==> config.mk <==
export PLATFORM = ihp-sg13g2
export DESIGN_NAME = sy_ppl_exu_iq_steer
export DESIGN_NICKNAME = d
export VERILOG_FILES = /design/src/rtl/sy_pkg.sv /design/src/rtl/sy_ppl_exu_iq_crd.sv /design/src/rtl/sy_ppl_exu_iq_steer.sv
export SDC_FILE = /design/constraint.sdc
export NUM_CORES = 1
export LEC_CHECK = 0
export BUFFER_PORTS_ARGS = -buffer_cell sg13g2_buf_2
export CORE_ASPECT_RATIO = 0.8
export CORE_MARGIN = 30
export CORE_UTILIZATION = 44
export DETAILED_ROUTE_END_ITERATION = 8
export PLACE_DENSITY_LB_ADDON = 0.1
export SYNTH_ARGS = -nofsm -noshare
export SYNTH_HDL_FRONTEND = slang
export SYNTH_HIERARCHICAL = 1
export SYNTH_SLANG_ARGS = --single-unit
export TNS_END_PERCENT = 1
==> constraint.sdc <==
create_clock -name clk_i -period 1.7 [get_ports clk_i]
set_input_delay 0.17 -clock clk_i [delete_from_list [all_inputs] [get_ports clk_i]]
set_output_delay 0.17 -clock clk_i [all_outputs]
set_load 0.01 [all_outputs]
==> src/rtl/sy_pkg.sv <==
// Shared EXU types and sizing constants.
// Imported by the dispatch-side steering logic and its credit counters.
package sy_pkg;

  localparam int EXU_IQ_LEN = 4;
  localparam int EXU_NUM_IQ = 2;

  typedef struct packed {
    logic [31:0] pc;
    logic [31:0] instr;
    logic [5:0]  rob_id;
  } exu_packet_t;

endpackage

==> src/rtl/sy_ppl_exu_iq_crd.sv <==
// Free-slot credit counter for one EXU issue queue.
// Saturates at both ends and flags any overflow/underflow stickily.
module sy_ppl_exu_iq_crd #(
  parameter int DEPTH = 4,
  parameter int WTH   = 3
) (
  input  logic           clk_i,
  input  logic           rst_i,
  input  logic           flush_i,
  input  logic           inc_i,
  input  logic           dec_i,
  output logic [WTH-1:0] crd_o,
  output logic           err_o
);

  localparam logic [WTH-1:0] FULL = WTH'(DEPTH);

  logic [WTH-1:0] cnt_q;
  logic           err_q;

  always_ff @(posedge clk_i or posedge rst_i) begin
    if (rst_i) begin
      cnt_q <= FULL;
      err_q <= 1'b0;
    end else if (flush_i) begin
      cnt_q <= FULL;
    end else if (inc_i && !dec_i) begin
      if (cnt_q == FULL) err_q <= 1'b1;
      else               cnt_q <= cnt_q + 1'b1;
    end else if (dec_i && !inc_i) begin
      if (cnt_q == '0) err_q <= 1'b1;
      else             cnt_q <= cnt_q - 1'b1;
    end
  end

  assign crd_o = cnt_q;
  assign err_o = err_q;

endmodule

==> src/rtl/sy_ppl_exu_iq_steer.sv <==
// Steers one dispatch stream onto NUM_IQ issue queues by credit,
// least-occupied first with round-robin tie break, via one output register.
module sy_ppl_exu_iq_steer
  import sy_pkg::*;
#(
  parameter int NUM_IQ   = EXU_NUM_IQ,
  parameter int IQ_DEPTH = EXU_IQ_LEN,
  localparam int CRD_WTH = $clog2(IQ_DEPTH + 1)
) (
  input  logic                      clk_i,
  input  logic                      rst_i,
  input  logic                      flush_i,
  input  logic                      dis_steer__vld_i,
  output logic                      steer_dis__rdy_o,
  input  exu_packet_t               dis_steer__packet_i,
  output logic [NUM_IQ-1:0]         iq_vld_o,
  input  logic [NUM_IQ-1:0]         iq_rdy_i,
  output exu_packet_t               iq_packet_o,
  input  logic [NUM_IQ-1:0]         iq_issue_i,
  output logic [NUM_IQ*CRD_WTH-1:0] crd_o,
  output logic                      err_o
);

  localparam int PW = (NUM_IQ > 1) ? $clog2(NUM_IQ) : 1;

  logic [NUM_IQ-1:0][CRD_WTH-1:0] crd;
  logic [NUM_IQ-1:0]              err_v;

  logic              vld_q;
  logic [NUM_IQ-1:0] tgt_q;
  exu_packet_t       packet_q;
  logic [PW-1:0]     rr_q;

  logic [PW-1:0]      sel;
  logic [PW-1:0]      rr_next;
  logic [NUM_IQ-1:0]  sel_oh;
  logic [CRD_WTH-1:0] best;
  logic               any_crd;
  logic               out_fire;
  logic               cap;

  // Scan from rr_q circularly; strict '>' keeps the first tied queue.
  always_comb begin
    int idx;
    idx  = 0;
    sel  = '0;
    best = '0;
    for (int i = 0; i < NUM_IQ; i++) begin
      idx = int'(rr_q) + i;
      if (idx >= NUM_IQ) idx = idx - NUM_IQ;
      if (crd[idx] > best) begin
        best = crd[idx];
        sel  = PW'(idx);
      end
    end
    any_crd = (best != '0);
    sel_oh      = '0;
    sel_oh[sel] = 1'b1;
    rr_next = (sel == PW'(NUM_IQ - 1)) ? '0 : sel + 1'b1;
  end

  assign iq_vld_o    = vld_q ? tgt_q : '0;
  assign iq_packet_o = packet_q;
  assign out_fire    = |(iq_vld_o & iq_rdy_i);

  assign steer_dis__rdy_o = !flush_i && (!vld_q || out_fire) && any_crd;
  assign cap = dis_steer__vld_i && steer_dis__rdy_o;

  for (genvar k = 0; k < NUM_IQ; k++) begin : g_crd
    sy_ppl_exu_iq_crd #(
      .DEPTH(IQ_DEPTH),
      .WTH  (CRD_WTH)
    ) u_crd (
      .clk_i  (clk_i),
      .rst_i  (rst_i),
      .flush_i(flush_i),
      .inc_i  (iq_issue_i[k]),
      .dec_i  (cap && sel_oh[k]),
      .crd_o  (crd[k]),
      .err_o  (err_v[k])
    );
  end

  always_ff @(posedge clk_i or posedge rst_i) begin
    if (rst_i) begin
      vld_q    <= 1'b0;
      tgt_q    <= '0;
      packet_q <= '0;
      rr_q     <= '0;
    end else if (flush_i) begin
      vld_q <= 1'b0;
    end else if (cap) begin
      vld_q    <= 1'b1;
      tgt_q    <= sel_oh;
      packet_q <= dis_steer__packet_i;
      rr_q     <= rr_next;
    end else if (out_fire) begin
      vld_q <= 1'b0;
    end
  end

  assign crd_o = crd;
  assign err_o = |err_v;

endmodule

==> results of run 1 <==
-- layout make-up --
cell class                 count  area [sq um]
fill                         735          5610
sequential                    81          3974
clock inverter                15         81.65
timing repair buffer         215          2032
clock buffer                  17         391.9
multi-input combinational    151          2117
inverter                      12         68.95
-- layer usage --
metal   routed length, um  up-vias  part of all wire, %  track usage (%)
Metal1                  -     1415                    -                -
Metal2               7639     1211                   49            13.59
Metal3               7896       24                   50            11.38
Metal4                121        0                 0.77                0
Metal5                  0        -                    0                0
-- registers in the layout (all words and copies together), names as in the netlist --
register and flops:
iq_packet_o 70, vld_q 1, g_crd.u_crd/crd_o 6, tgt_q 2, g_crd.u_crd/err_o 2
-- worst max-delay path by stage --
| stage | from | endpoint | slack [ns] |
|---|---|---|---|
| 2_1_floorplan | g_crd[0].u_crd/crd_o[1]$_DFFE_PP0P_ | g_crd[1].u_crd/crd_o[2]$_DFFE_PP1P_ | -0.01 |
| 3_3_place_gp | g_crd[0].u_crd/crd_o[2]$_DFFE_PP1P_ | g_crd[1].u_crd/crd_o[1]$_DFFE_PP0P_ | 0.06 |
| 3_5_place_dp | g_crd[0].u_crd/crd_o[1]$_DFFE_PP0P_ | g_crd[1].u_crd/crd_o[2]$_DFFE_PP1P_ | -0.02 |
| 4_1_cts | g_crd[0].u_crd/crd_o[1]$_DFFE_PP0P_ | g_crd[1].u_crd/crd_o[2]$_DFFE_PP1P_ | 0.04 |
| 5_1_grt | g_crd[1].u_crd/crd_o[2]$_DFFE_PP1P_ | g_crd[1].u_crd/crd_o[2]$_DFFE_PP1P_ | -0.11 |
| 6_report | g_crd[0].u_crd/crd_o[1]$_DFFE_PP0P_ | g_crd[1].u_crd/crd_o[2]$_DFFE_PP1P_ | -0.03 |
-- kinds of logic after synthesis --
group	synth area share [%]
AND/OR/NAND/NOR	6.220
buffers and inverters	5.967
XOR/XNOR	1.126
multiplexers	20.27
AO/OA/AOI/OAI	4.867
flip-flops	61.56
-- layout by cell type, fill, tap and decap left out, drive strengths merged, types with 2 or more instances in the layout --
| cell | synthesis | layout |
|---|---|---|
| nor2 | 8 | 8 |
| nand4 | 3 | 3 |
| dlygate4sd3 | 0 | 16 |
| nand3b | 2 | 2 |
| dfrbpq | 81 | 81 |
| a21oi | 13 | 13 |
| inv | 12 | 27 |
| mux2 | 72 | 72 |
| or2 | 5 | 5 |
| nand2b | 4 | 4 |
| nand3 | 2 | 2 |
| o21ai | 5 | 5 |
| and2 | 5 | 5 |
| nand2 | 4 | 4 |
| a21o | 8 | 8 |
| xnor2 | 3 | 3 |
| a22oi | 4 | 4 |
| buf | 9 | 216 |
| nor3 | 5 | 5 |
| nor2b | 4 | 4 |
| xor2 | 2 | 2 |
-- worst reg2reg max path: cells and delay by family, from the launching register on --
kind / cells / stage delay, ns
and+or+nand+nor: 6 / 0.74
AOI/OAI and AO/OA: 4 / 0.54
DFF: 1 / 0.20
buffers and inverters: 1 / 0.13
-- power groups by stage --
stage / clock (uW) / combinational, uW / sequential, uW
global route: 1360 / 1860 / 3560
finish: 1250 / 1720 / 3500
CTS: 1280 / 1670 / 3510
floorplan: 0 / 859 / 3610
global placement: 0 / 1610 / 3520
detailed placement: 0 / 1640 / 3520
-- cells in the mapped netlist (all sizes together) --
library cell | instances | area, sq um
buf | 9 | 319.3
nand3b | 2 | 25.40
a21oi | 13 | 123.4
and2 | 5 | 45.36
xor2 | 2 | 29.03
nor2 | 8 | 58.06
a21o | 8 | 101.6
dfrbpq | 81 | 3968
nand4 | 3 | 32.66
nand2b | 4 | 36.29
inv | 12 | 65.32
a22oi | 4 | 43.39
nand3 | 2 | 18.14
xnor2 | 3 | 43.55
or4 | 1 | 14.52
and4 | 1 | 14.52
mux2 | 72 | 1306
nor2b | 4 | 36.29
nor3 | 5 | 45.36
or2 | 5 | 45.36
nand2 | 4 | 29.03
o21ai | 5 | 45.36
-- timing repair --
action	4_1_cts	5_1_grt
pin swaps	1	8
setup buffers	2	6
hold buffers	0	16
setup endpoints to repair	11	39
gates resized for setup	0	6
hold endpoints to repair	0	14
-- metrics by stage --
stage | setup slack [ns] | total power [uW] | hold slack (ns)
2_1_floorplan | -0.01162 | 4472 | 0.2227
3_3_place_gp | 0.06280 | 5130 | 0.2742
3_5_place_dp | -0.01942 | 5164 | 0.2784
4_1_cts | 0.03967 | 6460 | 0.004581
5_1_grt | -0.1073 | 6780 | 0.0006585
6_report | -0.02795 | 6483 | 0.02704
==> results by group, run 1 <==
Run status
  – Status: complete, but fails checks
  – Failing checks: fanout limit, setup timing

STA
  – Fin crit share: 101.6%
  – Max-fanout violation count: 1
  – Max frequency: 0.5787 GHz
  – Clk_skew: 0.003438 ns
  – Fin. max-slew vios: 0
  – RSZ-0062 raised after global routing: yes
  – Slew headroom: 91.08%
  – Worst slew pin tran: 0.2237 ns
  – Setup violators final: 3
  – Fin. Hold Viols: 0
  – Post-Route Setup TNS: -0.06525 ns
  – Fin crit period: 1.728 ns
  – Setup ws final: -0.02795 ns

Place
  – Post-DP HPWL: 12.71 mm
  – Post-placement cell area: 7851 sq um
  – Gpl congestion: 0.5828
  – Port buffer count: 157
  – Placed insts: 435

Critical path
  – Crit path kind: reg -> reg
  – FF-to-FF path depth: 11
  – RR Startpoint: g_crd[0].u_crd/crd_o[1]$_DFFE_PP0P_
  – Crit path launch type: register
  – CP max stage cell: dfrbpq_2
  – Data required, critical path: 1.91 ns
  – Critical path depth in cells: 11
  – Most frequent CP cell: a21o_1
  – Critical path's top delay family: simple AND/OR/NAND/NOR gates
  – Largest stage delay, worst path: 0.20 ns
  – R2R Setup Slk: -0.03 ns
  – Crit. End Element: register
  – Crit path DAT: 1.94 ns
  – Worst Path Max Fanout: 5
  – Crit path cell chain: nor2b_2, or4_1, nand4_1, buf_1, o21ai_1, a21o_1, and2_2, nand2b_1, or2_1, a21o_1, a21oi_2
  – CP Buf/Inv Count: 1
  – Reg-to-reg endpoint: g_crd[1].u_crd/crd_o[2]$_DFFE_PP1P_

Clock tree
  – Clock buffer count from CTS: 17
  – Root buf cell: buf_4
  – CTS tree: built
  – CTS max path bufs: 2
  – Reg clk slew, reported paths: 0.04 ns
  – H-tree levels: 4
  – Worst-Skew Late Latency: 0.33 ns
  – Clock Sinks: 81

Floorplan
  – Tap cells: 0
  – Die height: 168.3 um
  – I/O pins: 158
  – Core area: 14280 sq um
  – Row cnt: 28
  – Chip Width: 195.3 um
  – Initial core utilization: 45.16%
  – Die area: 32870 sq um

Route
  – WL final: 15.66 mm
  – Initial DRC count: 123
  – Residual DRC count: 0
  – Final ANT Viol Nets: 0
  – DR vias: 2650
  – First-pass detailed-route iteration total: 4
  – Via/cell ratio: 5.397
  – Routed wire per std cell: 31.89 um

Global routing
  – First-pass GRT wire length: 21.85 mm
  – Number of global-route vias before repair: 2878
  – Largest net degree at the start of global routing: 17
  – Grt ovf: 0
  – Overall routing resource usage: 6.192%
  – Initial antenna violation count: 0

Worst hold path
  – WHS Path Cells: 2
  – Worst hold path endpoint: iq_packet_o[37]$_DFFE_PP0P_
  – Min-delay worst type: in -> reg
  – Min-delay src: dis_steer__packet_i[37]

Pwr
  – Gate power share: 26.6%
  – Sw Ratio: 23.68%
  – Switching Power: 1535 uW
  – Clk pwr share: 19.4%
  – Sequential fraction of design power: 54.1%
  – Max VDD drop: 5.616 mV
  – Cell Int Power: 4948 uW
  – PwrDens: 748.2 nW/um^2
  – Static Leak: 0.4151 uW

Synth
  – Post-Syn Nets: 331
  – Sequential area share after synthesis: 61.56%
  – Post-Synthesis Cell Area: 6447 sq um
  – Mapped Cells: 253
  – Distinct cell type count after synthesis: 26
  – Post-synthesis register bit count: 81
  – Avg Cell Area, Syn: 25.48 sq um
  – Yosys warning count: 5

Cells and area
  – Util after Layout: 60.70%
  – Antenna cells: 0
  – Fraction of layout cells with a size suffix above 1: 40.33%
  – Design Area, Final: 8666 sq um
  – Final std cells w/o fill: 491
  – Synthesis-to-layout area growth: 34.42%
  – Net count, final: 556

Flow run
  – Max Cap Viol: 0
Power figures use the tool's default switching activity.
==> run 2: changes to the inputs <==
--- a/config.mk
+++ b/config.mk
@@ -6,9 +6,11 @@
 export NUM_CORES = 1
 export LEC_CHECK = 0
 export BUFFER_PORTS_ARGS = -buffer_cell sg13g2_buf_2
+export CELL_PAD_IN_SITES_DETAIL_PLACEMENT = 1
+export CELL_PAD_IN_SITES_GLOBAL_PLACEMENT = 1
 export CORE_ASPECT_RATIO = 0.8
 export CORE_MARGIN = 30
-export CORE_UTILIZATION = 44
+export CORE_UTILIZATION = 36
 export DETAILED_ROUTE_END_ITERATION = 8
 export PLACE_DENSITY_LB_ADDON = 0.1
 export SYNTH_ARGS = -nofsm -noshare
==> run 2 against run 1 <==
- the run ends with fanout limit unresolved
- worst setup slack better by 0.098 ns
- non-clock buffer count down 23
- sequential power about the same
- critical path depth unchanged
- count of clock-buffer cells in the layout unchanged
- flip-flop and latch count unchanged
- power up 12%
==> results by group, run 2 (same netlist as run 1, synthesis figures left out) <==
Floorplan
  – Die area: 37660 sq um
  – I/O pins: 158
  – Chip Width: 209.6 um
  – Die height: 179.7 um
  – Initial core utilization: 36.85%
  – Row cnt: 31
  – Core area: 17490 sq um
  – Tap cells: 0

Clock tree
  – CTS tree: built
  – CTS max path bufs: 2
  – Clock Sinks: 81
  – Clock buffer count from CTS: 17
  – Reg clk slew, reported paths: 0.03 ns
  – Worst-Skew Late Latency: 0.29 ns
  – Root buf cell: buf_8
  – Post-CTS Hold Fix Bufs: 0
  – H-tree levels: 4

STA
  – Fin crit period: 1.630 ns
  – Max-fanout violation count: 1
  – RSZ-0062 raised after global routing: yes
  – Worst slew pin tran: 0.2381 ns
  – Fin crit share: 95.89%
  – Fin. max-slew vios: 0
  – Clk_skew: 0.006256 ns
  – Fin Hold WS: 0.05372 ns
  – Setup violators final: 0
  – Max frequency: 0.6135 GHz
  – Slew headroom: 90.50%
  – Fin. Hold Viols: 0
  – Setup ws final: 0.06992 ns

Cells and area
  – Net count, final: 533
  – Most frequent cells in the layout: buf_2, dfrbpq_1, mux2_1
  – Max reg flops: 70
  – Commonest non-fill, non-tap cell in the layout: buf_2
  – Antenna cells: 0
  – Fraction of layout cells with a size suffix above 1: 41.67%
  – Synthesis-to-layout area growth: 35.18%

Place
  – Post-DP HPWL: 13.61 mm
  – Gpl congestion: 0.5891
  – Port buffer count: 157
  – Dpl ws: 0.06085 ns

Global routing
  – Number of global-route vias before repair: 3065
  – Grt ovf: 0
  – Overall routing resource usage: 5.939%
  – Initial antenna violation count: 0
  – First-pass GRT wire length: 23.91 mm
  – Largest net degree at the start of global routing: 17

Flow run
  – Max Cap Viol: 0

Critical path
  – Crit path cell chain: nor2b_2, or4_1, nand4_1, buf_2, o21ai_1, a21oi_1, and2_2, nand3b_1, nor3_1, a21oi_1, a21oi_1
  – Critical path's top delay family: simple AND/OR/NAND/NOR gates
  – Crit path DAT: 1.80 ns
  – Data required, critical path: 1.87 ns
  – CP Buf/Inv Count: 1
  – Largest stage delay, worst path: 0.20 ns
  – CP max stage cell: dfrbpq_2
  – Crit path kind: reg -> reg
  – Crit path launch type: register
  – Most frequent CP cell: a21oi_1
  – Critical path depth in cells: 11
  – FF-to-FF path depth: 11
  – Crit. End Element: register
  – Worst Path Max Fanout: 5

Worst hold path
  – WHS Path Cells: 2
  – Min-delay worst type: in -> reg

Route
  – First-pass detailed-route iteration total: 4
  – Final ANT Viol Nets: 0
  – Via/cell ratio: 5.579
  – WL final: 16.70 mm
  – Residual DRC count: 0
  – Routed wire per std cell: 35.68 um
  – Initial DRC count: 68
  – DR vias: 2611

Pwr
  – PwrDens: 833.1 nW/um^2
  – Static Leak: 0.5809 uW
  – Max VDD drop: 6.697 mV

Run status
  – Status: complete, but fails checks
  – Failing checks: fanout limit
==> run 2: cell types whose count changed in the layout (fill, tap and decap cells not counted), sizes merged <==
cell,change
dlygate4sd3,-16
buf,-7
==> run 2: path summary, 6_finish.rpt <==
check                                               startpoint                             endpoint  slack [ns]
setup / recovery           g_crd[0].u_crd/crd_o[1]$_DFFE_PP0P_  g_crd[0].u_crd/crd_o[2]$_DFFE_PP1P_        0.07
hold / removal                                         flush_i  g_crd[1].u_crd/crd_o[2]$_DFFE_PP1P_        0.05
setup reg to reg           g_crd[0].u_crd/crd_o[1]$_DFFE_PP0P_  g_crd[0].u_crd/crd_o[2]$_DFFE_PP1P_        0.07
hold reg to reg               g_crd[1].u_crd/err_o$_DFFE_PP0P_     g_crd[1].u_crd/err_o$_DFFE_PP0P_        0.29
max in group asynchronous                                rst_i          iq_packet_o[43]$_DFFE_PP0P_        0.90
min in group asynchronous                                rst_i  g_crd[0].u_crd/crd_o[1]$_DFFE_PP0P_        0.19
==> run 2: through the flow <==
step	utilization [%]	instances	setup TNS (ns)	instance area [sq um]	total power (uW)
5_1_grt	49.82	468	-0.1031	8715	7597
4_1_cts	49.60	466	0	8676	7327
3_3_place_gp	44.85	434	0	7845	5182
6_report	49.82	468	0	8715	7260
2_1_floorplan	-	253	-0.01162	6459	4472
3_5_place_dp	44.85	434	0	7845	5200
==> run 2: layout make-up <==
type | count | area, sq um
clock inverters | 15 | 81.65
flip-flops and latches | 81 | 3975
multi-input cells | 151 | 2108
clock buffers | 17 | 749.3
fillers | 1106 | 8778
repair buffers | 192 | 1731
inverters | 12 | 68.95
==> run 2: what timing repair did <==
item                       in CTS  in global routing
setup endpoints to repair       0                 50
resized for setup               0                  8
setup buffers                   0                  2
==> run 2: power breakdown <==
group | total [uW] | internal (uW) | switching [uW]
Combinational | 1660 | 877 | 781
Sequential | 3520 | 3300 | 213
Clock | 2090 | 1430 | 652
Total | 7260 | 5610 | 1650
==> run 2: metal layers <==
| layer | share of wire (%) | vias up | GRT usage [%] | wire length (um) |
|---|---|---|---|---|
| Metal2 | 48 | 1215 | 13.11 | 8086 |
| Metal1 | - | 1379 | - | - |
| Metal5 | 0 | - | 0 | 0 |
| Metal3 | 51 | 17 | 10.88 | 8533 |
| Metal4 | 0.47 | 0 | 0 | 79 |
==> run 3: changes to the inputs <==
--- a/config.mk
+++ b/config.mk
@@ -6,13 +6,14 @@
 export NUM_CORES = 1
 export LEC_CHECK = 0
 export BUFFER_PORTS_ARGS = -buffer_cell sg13g2_buf_2
-export CELL_PAD_IN_SITES_DETAIL_PLACEMENT = 1
-export CELL_PAD_IN_SITES_GLOBAL_PLACEMENT = 1
+export CAP_MARGIN = 15
+export CELL_PAD_IN_SITES_DETAIL_PLACEMENT = 2
+export CELL_PAD_IN_SITES_GLOBAL_PLACEMENT = 2
 export CORE_ASPECT_RATIO = 0.8
 export CORE_MARGIN = 30
-export CORE_UTILIZATION = 36
+export CORE_UTILIZATION = 30
 export DETAILED_ROUTE_END_ITERATION = 8
-export PLACE_DENSITY_LB_ADDON = 0.1
+export PLACE_DENSITY = 0.8
 export SYNTH_ARGS = -nofsm -noshare
 export SYNTH_HDL_FRONTEND = slang
 export SYNTH_HIERARCHICAL = 1
==> run 3 against run 2 <==
- the flow still finishes with violations (fanout limit)
- global-route usage down 0.46 points
- worst hold slack better by 0.0092 ns
- worst setup slack worse by 0.058 ns
- fmax down 3.4%
- largest power group unchanged
- core utilization down 7.8 points
- critical path type unchanged
- highest routed layer unchanged
- clock power about the same
- register-to-register slack worse by 0.06 ns
- cell area up 1.2%
- first-iteration DRC count up 40%
==> results by group, run 3 (same netlist as run 1, synthesis figures left out) <==
Run status
  – Status: complete, but fails checks
  – Failing checks: fanout limit

Pwr
  – Max VDD drop: 6.089 mV
  – Sequential fraction of design power: 47.7%
  – Gate power share: 24.3%
  – PwrDens: 838.3 nW/um^2
  – Switching Power: 1730 uW
  – Cell Int Power: 5664 uW
  – Clk pwr share: 28.0%
  – Static Leak: 0.8198 uW
  – Sw Ratio: 23.40%

Cells and area
  – Synthesis-to-layout area growth: 36.84%
  – Net count, final: 544
  – Util after Layout: 42.06%
  – Commonest non-fill, non-tap cell in the layout: buf_2
  – Most frequent cells in the layout: buf_2, dfrbpq_1, mux2_1
  – Antenna cells: 0
  – Max reg flops: 70
  – Final std cells w/o fill: 479
  – Fraction of layout cells with a size suffix above 1: 42.38%

Floorplan
  – Chip Width: 223.9 um
  – Initial core utilization: 30.74%
  – Core area: 20970 sq um
  – Tap cells: 0
  – I/O pins: 158
  – Die height: 191.1 um
  – Row cnt: 34
  – Die area: 42790 sq um

STA
  – Worst slew pin tran: 0.2291 ns
  – Max frequency: 0.5925 GHz
  – Slew headroom: 90.86%
  – Fin. Hold Viols: 0
  – Max-fanout violation count: 1
  – Setup violators final: 0
  – Fin crit share: 99.28%
  – RSZ-0062 raised after global routing: yes
  – Setup ws final: 0.01220 ns
  – Fin crit period: 1.688 ns
  – Fin. max-slew vios: 0
  – Clk_skew: 0.006069 ns
  – Fin Hold WS: 0.06293 ns

Route
  – DR vias: 2698
  – Residual DRC count: 0
  – Final ANT Viol Nets: 0
  – Via/cell ratio: 5.633
  – WL final: 17.91 mm
  – First-pass detailed-route iteration total: 4
  – Initial DRC count: 95
  – Routed wire per std cell: 37.40 um

Critical path
  – Most frequent CP cell: a21o_1
  – Crit path cell chain: nor2b_2, or4_1, nand4_1, buf_2, a21o_1, a21oi_2, and2_2, nand2b_1, or2_1, a21o_1, a21oi_1
  – Crit path DAT: 1.85 ns
  – Largest stage delay, worst path: 0.20 ns
  – Data required, critical path: 1.86 ns
  – Worst Path Max Fanout: 7
  – Crit path kind: reg -> reg
  – Crit path launch type: register
  – R2R Setup Slk: 0.01 ns
  – Crit. End Element: register
  – CP max stage cell: dfrbpq_2

Place
  – Placed insts: 437
  – Port buffer count: 157
  – Gpl congestion: 0.5696
  – Dpl ws: -0.02118 ns
  – Post-DP HPWL: 15.04 mm

Global routing
  – Number of global-route vias before repair: 3092
  – First-pass GRT wire length: 25.65 mm
  – Largest net degree at the start of global routing: 17
  – Overall routing resource usage: 5.477%
  – Initial antenna violation count: 0
  – Grt ovf: 0

Clock tree
  – Clock buffer count from CTS: 17
  – CTS max path bufs: 2
  – H-tree levels: 4
  – CTS tree: built
  – Root buf cell: buf_8
  – Worst-Skew Late Latency: 0.29 ns
  – Reg clk slew, reported paths: 0.03 ns
  – Clock Sinks: 81

Flow run
  – Max Cap Viol: 0

Worst hold path
  – Min-delay worst type: in -> reg
[run 3: worst max-delay path, delay by kind of cell (launching register included)]
kind                   cells  cell delay [ns]
and+or+nand+nor            6             0.78
AOI/OAI and AO/OA          4             0.47
DFF                        1             0.20
buffers and inverters      1             0.12
[run 3: per-layer routing]
layer,wire (um),GRT usage [%],vias to the layer above
Metal1,-,-,1399
Metal4,141,0,0
Metal2,9875,13.50,1277
Metal3,7897,8.922,22
Metal5,0,0,-
[run 3: what timing repair did]
action                     CTS  global route
setup buffers                4             6
setup endpoints to repair   27            53
hold buffers                 0             0
gates cloned                 0             0
pin swaps                    4             8
gates resized for setup      2             9
[run 3: stage by stage]
stage | setup TNS [ns] | total power [uW] | instance area [sq um]
global route | -1.612 | 7756 | 8822
floorplan | -0.01162 | 4472 | 6459
detailed placement | -0.04002 | 5276 | 7876
CTS | 0 | 7431 | 8742
finish | 0 | 7395 | 8822
global placement | 0 | 5191 | 7876
[run 3: area by class of cell]
| type | count | area (sq um) |
|---|---|---|
| clock buffer | 17 | 749.3 |
| timing repair buffer | 203 | 1820 |
| clock inverter | 15 | 81.65 |
| fill | 1319 | 12150 |
| multi-input combinational | 151 | 2128 |
| inverter | 12 | 68.95 |
| sequential | 81 | 3974 |
[run 3: power groups by stage]
stage	combinational, uW	sequential, uW	clock, uW
floorplan	859	3610	0
global placement	1660	3530	0
detailed placement	1720	3550	0
CTS	1770	3540	2120
global route	1970	3590	2200
finish	1800	3530	2070
[run 3: path summary, 6_finish.rpt]
check                      cells past startpoint                                  end                                 from
setup / recovery                              11  g_crd[0].u_crd/crd_o[2]$_DFFE_PP1P_  g_crd[0].u_crd/crd_o[1]$_DFFE_PP0P_
hold / removal                                 2  g_crd[0].u_crd/crd_o[2]$_DFFE_PP1P_                              flush_i
setup reg to reg                              11  g_crd[0].u_crd/crd_o[2]$_DFFE_PP1P_  g_crd[0].u_crd/crd_o[1]$_DFFE_PP0P_
hold reg to reg                                1     g_crd[1].u_crd/err_o$_DFFE_PP0P_     g_crd[1].u_crd/err_o$_DFFE_PP0P_
max in group asynchronous                      4          iq_packet_o[12]$_DFFE_PP0P_                                rst_i
min in group asynchronous                      2  g_crd[0].u_crd/crd_o[1]$_DFFE_PP0P_                                rst_i
